## src/rtl/mem_pkg.sv

```systemverilog
// Shared definitions for the RAM responder: default bus widths, responder state
// encoding and MRW polarity. The control unit uses the same widths.
package mem_pkg;

  localparam int DBUS_W = 5;
  localparam int ABUS_W = 5;
  localparam int CNT_W  = 4;

  localparam logic MRW_READ  = 1'b0;
  localparam logic MRW_WRITE = 1'b1;

  typedef enum logic [1:0] {
    IDLE  = 2'd0,
    WAITS = 2'd1,
    DONE  = 2'd2
  } state_t;

endpackage

```

## src/rtl/mem_array.sv

```systemverilog
// RAM storage for the responder: one synchronous write port and one
// asynchronous read port.
module mem_array
  import mem_pkg::*;
#(
  parameter int DBUS = DBUS_W,
  parameter int ABUS = ABUS_W
) (
  input  logic            clk,
  input  logic            i_we,
  input  logic [ABUS-1:0] i_waddr,
  input  logic [DBUS-1:0] i_wdata,
  input  logic [ABUS-1:0] i_raddr,
  output logic [DBUS-1:0] o_rdata
);

  logic [DBUS-1:0] r_mem [0:(1<<ABUS)-1];

  // NOTE: the array has no reset on purpose; program memory survives a CPU reset.
  always_ff @(posedge clk) begin
    if (i_we) r_mem[i_waddr] <= i_wdata;
  end

  assign o_rdata = r_mem[i_raddr];

endmodule

```

## src/rtl/mem_responder.sv

```systemverilog
// Memory-side responder: latches an MCS/MSTB request, waits WAIT cycles, then
// reads or writes the array and pulses MRDY for one cycle.
module mem_responder
  import mem_pkg::*;
#(
  parameter int          DBUS = DBUS_W,
  parameter int          ABUS = ABUS_W,
  parameter int unsigned WAIT = 1
) (
  input  logic            clk,
  input  logic            rst_n,
  input  logic            i_mcs,
  input  logic            i_mrw,
  input  logic            i_mstb,
  input  logic [ABUS-1:0] i_addr,
  input  logic [DBUS-1:0] i_din,
  output logic [DBUS-1:0] o_dout,
  output logic            o_mrdy,
  output logic            o_mbusy,
  output logic            o_merr,
  input  logic            i_ld_we,
  input  logic [ABUS-1:0] i_ld_addr,
  input  logic [DBUS-1:0] i_ld_data
);

  localparam logic [CNT_W-1:0] WAIT_CNT = CNT_W'(WAIT);

  state_t            r_state, w_state_nxt;
  logic [CNT_W-1:0]  r_cnt;
  logic [ABUS-1:0]   r_addr_q;
  logic [DBUS-1:0]   r_din_q, r_dout;
  logic              r_rw_q, r_mrdy, r_mbusy, r_merr;

  logic              w_strobe, w_accept, w_ld_ok, w_done_wr, w_we, w_rd_now;
  logic [ABUS-1:0]   w_rd_addr, w_wr_addr;
  logic [DBUS-1:0]   w_wr_data, w_rdata;

  assign w_strobe = i_mstb & ~i_mcs;
  assign w_accept = w_strobe & (r_state == IDLE);
  assign w_ld_ok  = i_ld_we & (r_state == IDLE) & ~w_strobe;

  // NOTE: every always_comb output gets a default first so no path infers a latch.
  // Read data is captured on the edge entering DONE, so dout is valid while MRDY is high;
  // with no wait states that edge is the accepting one, hence the live address/MRW.
  always_comb begin
    w_state_nxt = r_state;
    w_rd_now    = 1'b0;
    case (r_state)
      IDLE: begin
        if (w_accept) begin
          if (WAIT_CNT == '0) begin
            w_state_nxt = DONE;
            w_rd_now    = (i_mrw == MRW_READ);
          end else begin
            w_state_nxt = WAITS;
          end
        end
      end
      WAITS: begin
        if (r_cnt == CNT_W'(1)) begin
          w_state_nxt = DONE;
          w_rd_now    = (r_rw_q == MRW_READ);
        end
      end
      DONE:    w_state_nxt = IDLE;
      default: w_state_nxt = IDLE;
    endcase
  end

  assign w_rd_addr = (r_state == IDLE) ? i_addr : r_addr_q;
  assign w_done_wr = (r_state == DONE) & (r_rw_q == MRW_WRITE);
  assign w_we      = w_done_wr | w_ld_ok;
  assign w_wr_addr = w_done_wr ? r_addr_q : i_ld_addr;
  assign w_wr_data = w_done_wr ? r_din_q  : i_ld_data;

  // NOTE: sequential state uses non-blocking assignments only.
  always_ff @(posedge clk or negedge rst_n) begin
    if (!rst_n) begin
      r_state  <= IDLE;
      r_cnt    <= '0;
      r_addr_q <= '0;
      r_din_q  <= '0;
      r_rw_q   <= MRW_READ;
      r_dout   <= '0;
      r_mrdy   <= 1'b0;
      r_mbusy  <= 1'b0;
      r_merr   <= 1'b0;
    end else begin
      r_state <= w_state_nxt;
      r_mrdy  <= (w_state_nxt == DONE);
      r_mbusy <= (w_state_nxt != IDLE);
      if (w_accept) begin
        r_addr_q <= i_addr;
        r_din_q  <= i_din;
        r_rw_q   <= i_mrw;
        r_cnt    <= WAIT_CNT;
      end else if (r_state == WAITS) begin
        r_cnt <= r_cnt - CNT_W'(1);
      end
      if (w_rd_now) r_dout <= w_rdata;
      if ((w_strobe && (r_state != IDLE)) || (i_ld_we && !w_ld_ok)) r_merr <= 1'b1;
    end
  end

  mem_array #(
    .DBUS (DBUS),
    .ABUS (ABUS)
  ) u_mem_array (
    .clk     (clk),
    .i_we    (w_we),
    .i_waddr (w_wr_addr),
    .i_wdata (w_wr_data),
    .i_raddr (w_rd_addr),
    .o_rdata (w_rdata)
  );

  assign o_dout  = r_dout;
  assign o_mrdy  = r_mrdy;
  assign o_mbusy = r_mbusy;
  assign o_merr  = r_merr;

endmodule
```

## config.mk

```make
export PLATFORM = asap7
export DESIGN_NAME = mem_responder
export DESIGN_NICKNAME = d
export VERILOG_FILES = /design/src/rtl/mem_pkg.sv /design/src/rtl/mem_array.sv /design/src/rtl/mem_responder.sv
export SDC_FILE = /design/constraint.sdc
export NUM_CORES = 1
export LEC_CHECK = 0
export BUFFER_PORTS_ARGS = -buffer_cell BUFx2_ASAP7_75t_R
export CAP_MARGIN = 10
export CORE_ASPECT_RATIO = 1.4
export CORE_MARGIN = 2.5
export CORE_UTILIZATION = 62
export CORNER = BC
export CTS_CLUSTER_SIZE = 8
export DETAILED_ROUTE_END_ITERATION = 16
export GPL_TIMING_DRIVEN = 0
export PLACE_DENSITY = 0.82
export SLEW_MARGIN = 10
export SYNTH_ARGS = -nofsm -noshare
export SYNTH_HDL_FRONTEND = slang
export SYNTH_SLANG_ARGS = --single-unit
```

## constraint.sdc

```tcl
# times in ps, capacitances in fF
create_clock -name clk -period 280 [get_ports clk]
set_input_delay 56 -clock clk [delete_from_list [all_inputs] [get_ports clk]]
set_output_delay 56 -clock clk [all_outputs]
set_load 2 [all_outputs]
```

==> results of run 1 <==
-- cells by family after synthesis --
kind of cell / Yosys count / synth area share (%)
compound gates: 317 / 27.5
xor+xnor: 2 / 0.240
simple gates: 351 / 23.8
fa+ha+maj: 1 / 0.0982
buf+inv: 107 / 6.53
flops: 184 / 41.7
other cells: 1 / 0.0327
-- cell type report --
cell class,instances,area share (%)
Timing Repair Buffer,36,1.81
Clock inverter,6,0.516
Tap cell,126,2.50
Buffer,85,5.29
Sequential cell,184,37.9
Tie cell,24,0.714
Inverter,22,0.655
Multi-Input combinational cell,671,47.0
Clock buffer,25,3.63
-- layer usage --
layer	vias to the layer above	routed length, um	GRT usage (%)
M7	-	0	0
M6	0	0	0
M3	481	1590	20.1
M4	72	242	2.03
M1	3456	-	-
M5	2	82	2.38
M2	5083	983	18.2
-- what timing repair did --
item,in CTS,in global routing
hold endpoints to repair,0,2
hold buffers,0,1
setup endpoints to repair,0,4
gates resized for setup,0,1
setup buffers,0,2
-- worst max-delay path, cell delays in order, from the launching register on --
cell and delay [ps]:
DFFASRHQNx1 46, BUFx6f 22, NAND2x2 18, OR2x6 25
BUFx12f 16, BUFx6f 15, AND3x1 21, AOI211x1 11
OR4x1 32, OA211x2 26, OA222x2 24
-- power by group through the flow --
stage          Sequential (mW)  Clock, mW  Combinational (mW)
2_1_floorplan             2.30          0                2.23
3_3_place_gp              2.34          0                2.52
3_5_place_dp              2.34          0                2.54
4_1_cts                   2.31      0.937                2.56
5_1_grt                   2.33      0.965                2.67
6_report                  2.31      0.936                2.58
-- registers in the layout (all words and copies together), names as in the netlist --
register	flops
r_state	1
r_cnt	4
u_mem_array.r_mem	160
r_addr_q	5
o_mrdy	1
o_mbusy	1
r_rw_q	1
o_dout	5
r_din_q	5
o_merr	1
-- final timing paths --
kind,slack [ps],start,end,cells past startpoint
setup / recovery,5,o_mrdy,o_dout[4],10
hold / removal,3,i_din[1],r_din_q[1],2
setup reg to reg,5,o_mrdy,o_dout[4],10
hold reg to reg,45,u_mem_array.r_mem[29][3],u_mem_array.r_mem[29][3],2
max in group asynchronous,245,rst_n,r_addr_q[2],2
min in group asynchronous,13,rst_n,r_rw_q,2
-- cell usage in the layout, fill, tap and decap left out, types with 2 or more instances in the layout --
cell         count
BUFx3           23
BUFx6f          11
INVx1           22
OA21x2         163
OR2x2           36
OA222x2          4
AO221x1         19
DFFASRHQNx1     24
OAI22x1          3
BUFx2           84
NOR2x1          13
AOI21x1         45
AND3x1          76
BUFx10          16
NAND2x1        183
OR4x1           11
AND2x2           8
TIEHIx1         24
BUFx12f          2
AOI211x1        36
BUFx24           3
NAND3x1          2
AND2x4           2
BUFx4f           5
OR3x1           10
AO21x1          32
DFFHQNx1       160
OA211x2         13
XNOR2x2          2
NAND2x2          6
INVx3            4
==> flow_metrics.env, run 1 <==
export IMPL_worst_setup_path_type="reg -> reg"
export IMPL_drt_iter0_markers=178
export IMPL_cts_buffers=17
export IMPL_ys_types=35
export IMPL_viasPerCell=7.71
export IMPL_fin_nets=1067
export IMPL_dp_slack_ps=8.98
export IMPL_design_area_sq_um=147
export IMPL_post_route_min_period_ps=275
export IMPL_post_route_period_util_pct=98.2
export IMPL_crit_path_end_kind="flop"
export IMPL_cts_max_path_buffers=2
export IMPL_whs_ps=3.41
export IMPL_wl_per_cell_um=2.46
export IMPL_rsz0062_at_grt="no"
export IMPL_p_clk_share_pct=16.1
export IMPL_postLayoutSetupSlackWorst_ps=5.05
export IMPL_pin_count=34
export IMPL_drc=0
export IMPL_grt_overflow=0
export IMPL_grt_max_degree=25
export IMPL_slew_headroom_pct=74.9
export IMPL_synthCells=963
export IMPL_yosysTopAreaCell="DFFHQNx1"
export IMPL_num_vias=9094
export IMPL_synth_most_common_cell="NAND2x1"
export IMPL_skew_ps=5.04
export IMPL_seqCellArea_sq_um=55.8
export IMPL_multiInputGateArea_sq_um=69.1
export IMPL_power_density_nw_per_um2=39600
export IMPL_track_usage_pct=8.89
export IMPL_status="finished clean"
export IMPL_avgSynthCellArea_sq_um=0.139
export IMPL_ys_seq_area_share_pct=41.7
export IMPL_final_layout_size_suffix_gt1_share_pct=37.1
export IMPL_internal_power_mw=3.79
export IMPL_worst_pin_slew_ps=80.3
export IMPL_final_core_util_pct=69.9
export IMPL_syn_to_final_growth_pct=10.1
export IMPL_io_buffers=33
export IMPL_nFillCells=1130
export IMPL_cts_tree="built"
export IMPL_grt_pass1_wl_mm=4.35
export IMPL_dieArea_sq_um=389
export IMPL_path_clk_slew_ps=14
export IMPL_cellLeakagePower_nw=93.2
export IMPL_fin_total_pwr_mw=5.82
export IMPL_async_flop_share_pct=13.0
export IMPL_grt_pass1_vias=8040
export IMPL_cap_violations=0
export IMPL_cts_sinks=184
export IMPL_drt_pass1_iter_count=5
export IMPL_finalSetupTns_ps=0
export IMPL_hold_viol_final=0
export IMPL_dp_cells=1145
export IMPL_ys_flop_type="DFFHQNx1"
export IMPL_dpl_instance_area_sq_um=141
export IMPL_combPwrFrac_pct=44.3
export IMPL_switching_share_pct=34.8
export IMPL_fp_row_count=63
export IMPL_coreArea_sq_um=210
export IMPL_start_kind="flop"
export IMPL_slew_violations=0
export IMPL_max_freq_mhz=3640
export IMPL_diodes=0
export IMPL_ys_ff_latch=184
export IMPL_cts_root_buf="BUFx4"
export IMPL_yosys_top_cells_area="DFFHQNx1 (35%), OA21x2 (12%), NAND2x1 (12%)"
export IMPL_worst_endpoint_required_ps=339
export IMPL_finalSetupViolCount=0
export IMPL_wl_mm=2.90
export IMPL_die_width_um=17.4
export IMPL_ir_worst_vdd_mv=12.0
export IMPL_syn_cell_area_sq_um=134
export IMPL_net_switching_power_mw=2.03
export IMPL_seqPwrFrac_pct=39.6
export IMPL_yosys_warnings=1
export IMPL_h_tree_depth=4
export IMPL_gp_congestion=0.570
export IMPL_ant_nets=0
export IMPL_clkLatencyLatePin_ps=65
export IMPL_min_path_type="in -> reg"
export IMPL_cp_arrival_ps=334
export IMPL_initial_core_util_pct=63.5
export IMPL_dp_hpwl_mm=2.13
export IMPL_post_synth_top_area_fraction_pct=34.9
export IMPL_crit_path_max_fanout=10
export IMPL_die_h_um=22.4
export IMPL_fin_cells=1179
export IMPL_yosys_top_cells_count="NAND2x1 (183), OA21x2 (163), DFFHQNx1 (160)"
Note: power is estimated with default switching activity, not from simulation.
==> run 2: changes to the inputs <==
--- a/config.mk
+++ b/config.mk
@@ -9,12 +9,12 @@
 export CAP_MARGIN = 10
 export CORE_ASPECT_RATIO = 1.4
 export CORE_MARGIN = 2.5
-export CORE_UTILIZATION = 62
+export CORE_UTILIZATION = 50
 export CORNER = BC
 export CTS_CLUSTER_SIZE = 8
 export DETAILED_ROUTE_END_ITERATION = 16
 export GPL_TIMING_DRIVEN = 0
-export PLACE_DENSITY = 0.82
+export PLACE_DENSITY = 0.69
 export SLEW_MARGIN = 10
 export SYNTH_ARGS = -nofsm -noshare
 export SYNTH_HDL_FRONTEND = slang
==> run 2 against run 1 <==
  * Final area rose by 0.42%
  * Count of clock-buffer cells in the layout increased by 3
  * Die area increased by 18%
  * Cell count rose by 1.3%
  * Critical path depth unchanged
  * Combinational power about the same
  * Critical endpoint is now o_dout[1]
==> flow_metrics.env, run 2 (synthesis gave the netlist of run 1 again) <==
export IMPL_fin_nets=1067
export IMPL_largest_reg_flops=160
export IMPL_switching_share_pct=34.4
export IMPL_slew_headroom_pct=75.8
export IMPL_initial_core_util_pct=51.3
export IMPL_internal_power_mw=3.84
export IMPL_num_vias=8816
export IMPL_cts_sinks=184
export IMPL_coreArea_sq_um=260
export IMPL_whs_ps=4.46
export IMPL_layout_commonest_cell="NAND2x1"
export IMPL_cellLeakagePower_nw=93.7
export IMPL_worstHoldPathCells=2
export IMPL_nFillCells=1396
export IMPL_seqCellArea_sq_um=55.8
export IMPL_grt_pass1_vias=8009
export IMPL_wl_per_cell_um=2.44
export IMPL_grt_max_degree=25
export IMPL_worst_endpoint_required_ps=328
export IMPL_min_path_type="in -> reg"
export IMPL_p_clk_share_pct=16.7
export IMPL_post_route_min_period_ps=269
export IMPL_cp_arrival_ps=317
export IMPL_dp_hpwl_mm=2.15
export IMPL_viasPerCell=7.38
export IMPL_path_clk_slew_ps=15
export IMPL_top_register="u_mem_array.r_mem"
export IMPL_post_route_period_util_pct=96.2
export IMPL_combPwrFrac_pct=44.0
export IMPL_syn_to_final_growth_pct=10.5
export IMPL_reg2regPathDepth=10
export IMPL_net_switching_power_mw=2.02
export IMPL_rsz0062_at_grt="no"
export IMPL_worst_setup_path_type="reg -> reg"
export IMPL_cts_buffers=17
export IMPL_status="finished clean"
export IMPL_crit_path_max_fanout=10
export IMPL_wl_mm=2.92
export IMPL_slowest_stage="DFFASRHQNx1"
export IMPL_grt_overflow=0
export IMPL_start_kind="flop"
export IMPL_cts_root_buf="BUFx4"
export IMPL_pin_count=34
export IMPL_holdCritStartpoint="i_addr[4]"
export IMPL_r2r_slack_ps=11
export IMPL_rr_endpoint="o_dout[1]"
export IMPL_drt_pass1_iter_count=4
export IMPL_max_freq_mhz=3710
export IMPL_drc=0
export IMPL_io_buffers=33
export IMPL_dieArea_sq_um=458
export IMPL_power_density_nw_per_um2=39700
export IMPL_ant_nets=0
export IMPL_holdPathEnd="r_addr_q[4]"
export IMPL_worst_pin_slew_ps=77.3
export IMPL_drt_iter0_markers=115
export IMPL_grt_pass1_wl_mm=4.44
export IMPL_max_stage_delay_ps=47
export IMPL_clkLatencyLatePin_ps=64
export IMPL_cap_violations=0
export IMPL_worstPathCellList="BUFx6f, NAND2x2, NAND2x2, BUFx6f, BUFx2, AND3x1, AOI21x1, AO221x1, OA211x2, AO211x2"
export IMPL_h_tree_depth=4
export IMPL_slew_violations=0
export IMPL_ir_worst_vdd_mv=8.26
export IMPL_finalSetupViolCount=0
export IMPL_final_cell_mix="NAND2x1 (183), OA21x2 (163), DFFHQNx1 (160)"
export IMPL_die_h_um=24.3
export IMPL_crit_reg2reg_launch="o_mrdy"
export IMPL_crit_path_end_kind="flop"
export IMPL_skew_ps=4.85
export IMPL_diodes=0
export IMPL_die_width_um=18.8
export IMPL_cts_tree="built"
export IMPL_crit_start="o_mrdy"
export IMPL_track_usage_pct=7.68
export IMPL_finalSetupTns_ps=0
export IMPL_final_layout_size_suffix_gt1_share_pct=37.2
export IMPL_multiInputGateArea_sq_um=69.1
export IMPL_hold_viol_final=0
export IMPL_seqPwrFrac_pct=39.3
export IMPL_cts_max_path_buffers=2
export IMPL_gp_congestion=0.574
export IMPL_fp_row_count=70
export IMPL_fin_total_pwr_mw=5.86
[run 2: changes by cell type in the layout (fill, tap and decap cells not counted)]
cell / delta
BUFx12: +2
BUFx3: +2
INVx3: -2
BUFx2: -1
CKINVDCx6p67: -1
INVx5: +1
INVx6: -1
INVx8: +1
[run 2: worst max-delay path by stage]
stage / endpoint / slack, ps / depth (start not counted)
global placement: o_dout[4] / 11 / 10
floorplan: u_mem_array.r_mem[2][0] / 40 / 9
CTS: o_dout[1] / 7 / 10
finish: o_dout[1] / 11 / 10
detailed placement: o_dout[4] / 11 / 10
global route: o_dout[0] / 4 / 10
[run 2: worst max-delay path: cells and delay by family (launching register included)]
family	cells	cell delay, ps
AND/OR/NAND/NOR	3	51
flip-flops	1	47
AO/OA/AOI/OAI	4	78
buffers and inverters	3	68
[run 2: cell type report]
| class | instances | area share [%] |
|---|---|---|
| flip-flops and latches | 184 | 37.8 |
| clock inverters | 4 | 0.267 |
| clock buffers | 28 | 3.98 |
| multi-input cells | 671 | 46.8 |
| well taps | 140 | 2.77 |
| tie cells | 24 | 0.711 |
| repair buffers | 36 | 1.80 |
| plain buffers | 85 | 5.28 |
| inverters | 22 | 0.652 |
[run 2: timing repair]
| item | 4_1_cts | 5_1_grt |
|---|---|---|
| resized for setup | 0 | 3 |
| endpoints found under the hold margin | 0 | 1 |
| endpoints found under the setup margin | 0 | 4 |
| setup buffers | 0 | 2 |
| hold buffers | 0 | 1 |
[run 2: power by group through the flow]
stage                     Combinational, mW  Clock [mW]  Sequential (mW)
after floorplan                        2.23           0             2.30
after global placement                 2.54           0             2.34
after detailed placement               2.55           0             2.33
after CTS                              2.56       0.988             2.30
after global routing                   2.69        1.01             2.33
final                                  2.58       0.980             2.30
[run 2: per-stage QoR]
step                      instance area [sq um]  worst slack (ps)  std cells  utilization, %
final                                       148              10.6       1194            56.7
after global routing                        148              3.76       1194            56.7
after CTS                                   147              7.39       1191            56.6
after detailed placement                    141              11.1       1159            54.2
after global placement                      141              10.6       1159            54.2
after floorplan                             135              40.2        986               -
[run 2: layer usage]
metal	track usage, %	up-vias	routed length [um]
M4	2.07	44	205
M7	0	-	0
M6	0	0	0
M1	-	3457	-
M5	1.84	0	67
M2	15.9	4975	1120
M3	17.0	340	1530
==> run 3: changes to the inputs <==
--- a/config.mk
+++ b/config.mk
@@ -7,7 +7,7 @@
 export LEC_CHECK = 0
 export BUFFER_PORTS_ARGS = -buffer_cell BUFx2_ASAP7_75t_R
 export CAP_MARGIN = 10
-export CORE_ASPECT_RATIO = 1.4
+export CORE_ASPECT_RATIO = 2
 export CORE_MARGIN = 2.5
 export CORE_UTILIZATION = 50
 export CORNER = BC
==> run 3 against run 2 <==
  * Sequential power barely moved
  * Register-to-register slack got worse by 7 ps
  * Hold slack got worse by 0.11 ps
  * Sequential cell count unchanged
  * Cell count is 2.3% higher
  * Power grew 3.2%
  * Sequential share of layout area decreased by 0.51 points
  * Die area grew 1.7%
  * Utilization rose by 0.64 points
==> flow_metrics.env, run 3 (synthesis gave the netlist of run 1 again) <==
export IMPL_switching_share_pct=34.4
export IMPL_fin_cells=1222
export IMPL_io_buffers=33
export IMPL_cts_tree="built"
export IMPL_power_density_nw_per_um2=40400
export IMPL_dp_hpwl_mm=2.31
export IMPL_final_cell_mix="NAND2x1 (183), OA21x2 (163), DFFHQNx1 (160)"
export IMPL_die_width_um=16.6
export IMPL_cap_violations=0
export IMPL_slowest_stage="DFFASRHQNx1"
export IMPL_skew_ps=5.88
export IMPL_reg2regPathDepth=10
export IMPL_viasPerCell=7.26
export IMPL_worst_setup_path_type="reg -> reg"
export IMPL_status="finished clean"
export IMPL_cpMostUsedCell="BUFx6f"
export IMPL_rr_endpoint="o_dout[2]"
export IMPL_wl_per_cell_um=2.50
export IMPL_design_area_sq_um=150
export IMPL_post_route_min_period_ps=276
export IMPL_track_usage_pct=7.87
export IMPL_syn_to_final_growth_pct=12.0
export IMPL_start_kind="flop"
export IMPL_final_core_util_pct=57.4
export IMPL_p_clk_share_pct=18.9
export IMPL_crit_path_end_kind="flop"
export IMPL_ant_nets=0
export IMPL_grt_overflow=0
export IMPL_finalSetupTns_ps=0
export IMPL_post_route_period_util_pct=98.6
export IMPL_grt_pass1_vias=7910
export IMPL_internal_power_mw=3.96
export IMPL_max_freq_mhz=3620
export IMPL_top_register="u_mem_array.r_mem"
export IMPL_whs_ps=4.35
export IMPL_num_vias=8877
export IMPL_clkLatencyLatePin_ps=61
export IMPL_worst_pin_slew_ps=92.7
export IMPL_max_stage_delay_ps=46
export IMPL_hold_viol_final=0
export IMPL_grt_max_degree=25
export IMPL_worstPathCellList="BUFx6f, NAND2x2, OR2x6, NAND2x2, BUFx6f, BUFx6f, AOI211x1, OR4x1, OA211x2, OA222x2"
export IMPL_layout_commonest_cell="NAND2x1"
export IMPL_diodes=0
export IMPL_pin_count=34
export IMPL_cp_arrival_ps=330
export IMPL_crit_reg2reg_launch="o_mrdy"
export IMPL_combPwrFrac_pct=42.9
export IMPL_cts_buffers=17
export IMPL_gp_congestion=0.578
export IMPL_largest_reg_flops=160
export IMPL_slew_violations=0
export IMPL_dp_cells=1187
export IMPL_ir_worst_vdd_mv=9.59
export IMPL_path_clk_slew_ps=11
export IMPL_h_tree_depth=4
export IMPL_hold_buffers=0
export IMPL_dpl_instance_area_sq_um=142
export IMPL_postLayoutSetupSlackWorst_ps=3.84
export IMPL_cts_sinks=184
export IMPL_drt_iter0_markers=213
export IMPL_drt_pass1_iter_count=4
export IMPL_fin_total_pwr_mw=6.05
export IMPL_finalSetupViolCount=0
export IMPL_nFillCells=1350
export IMPL_cts_max_path_buffers=2
export IMPL_slew_headroom_pct=71.0
export IMPL_r2r_slack_ps=4
export IMPL_wl_m2_mm=1.00
export IMPL_dp_slack_ps=3.44
export IMPL_worst_endpoint_required_ps=334
export IMPL_net_switching_power_mw=2.08
export IMPL_wl_m4_um=209
export IMPL_initial_core_util_pct=51.2
export IMPL_cts_root_buf="BUFx8"
export IMPL_dr_wl_m3_mm=1.81
export IMPL_die_h_um=28.1
export IMPL_final_layout_size_suffix_gt1_share_pct=37.2
export IMPL_wl_mm=3.06
export IMPL_fp_row_count=84
export IMPL_dieArea_sq_um=465
export IMPL_coreArea_sq_um=261
export IMPL_seqPwrFrac_pct=38.2
export IMPL_cellLeakagePower_nw=95.2
export IMPL_crit_path_max_fanout=10
export IMPL_drc=0
export IMPL_min_path_type="in -> async"
export IMPL_grt_pass1_wl_mm=4.51
export IMPL_fin_nets=1067
export IMPL_rsz0062_at_grt="yes"
[run 3: how the worst max path moves through the flow]
| stage | start | to |
|---|---|---|
| floorplan | o_mrdy | u_mem_array.r_mem[2][0] |
| global placement | o_mrdy | o_dout[4] |
| detailed placement | o_mrdy | o_dout[4] |
| CTS | o_mrdy | o_dout[3] |
| global route | o_mrdy | o_dout[3] |
| finish | o_mrdy | o_dout[2] |
[run 3: power by group through the flow]
| stage | clock, mW | sequential, mW | combinational, mW |
|---|---|---|---|
| CTS | 1.15 | 2.31 | 2.58 |
| floorplan | 0 | 2.30 | 2.23 |
| finish | 1.14 | 2.31 | 2.59 |
| global route | 1.18 | 2.33 | 2.68 |
| detailed placement | 0 | 2.34 | 2.57 |
| global placement | 0 | 2.34 | 2.55 |
[run 3: layout make-up]
cell class / instances / area (sq um) / share of cell area (%)
flip-flops and latches: 184 / 55.8 / 37.3
clock inverters: 7 / 0.627 / 0.419
clock buffers: 25 / 6.85 / 4.58
inverters: 22 / 0.962 / 0.643
tie cells: 24 / 1.05 / 0.701
well taps: 168 / 4.90 / 3.27
multi-input cells: 671 / 69.1 / 46.1
plain buffers: 85 / 7.79 / 5.20
repair buffers: 36 / 2.67 / 1.78
[run 3: metal layers]
| metal | GRT usage [%] | share of wire [%] | up-vias |
|---|---|---|---|
| M7 | 0 | 0 | - |
| M6 | 0 | 0 | 0 |
| M5 | 1.40 | 1.2 | 0 |
| M4 | 2.50 | 6.8 | 37 |
| M3 | 19.5 | 59 | 329 |
| M2 | 14.0 | 33 | 5054 |
| M1 | - | - | 3457 |
[run 3: critical path, delay by kind of cell, from the launching register on]
family | cells | cell delay [ps]
AND/OR/NAND/NOR | 4 | 89
flip-flops | 1 | 46
buffers and inverters | 3 | 57
AO/OA/AOI/OAI | 3 | 66
[run 3: repair_timing]
action,4_1_cts,5_1_grt
setup buffers,1,2
endpoints found under the setup margin,3,4
pin swaps,1,3
resized for setup,1,1
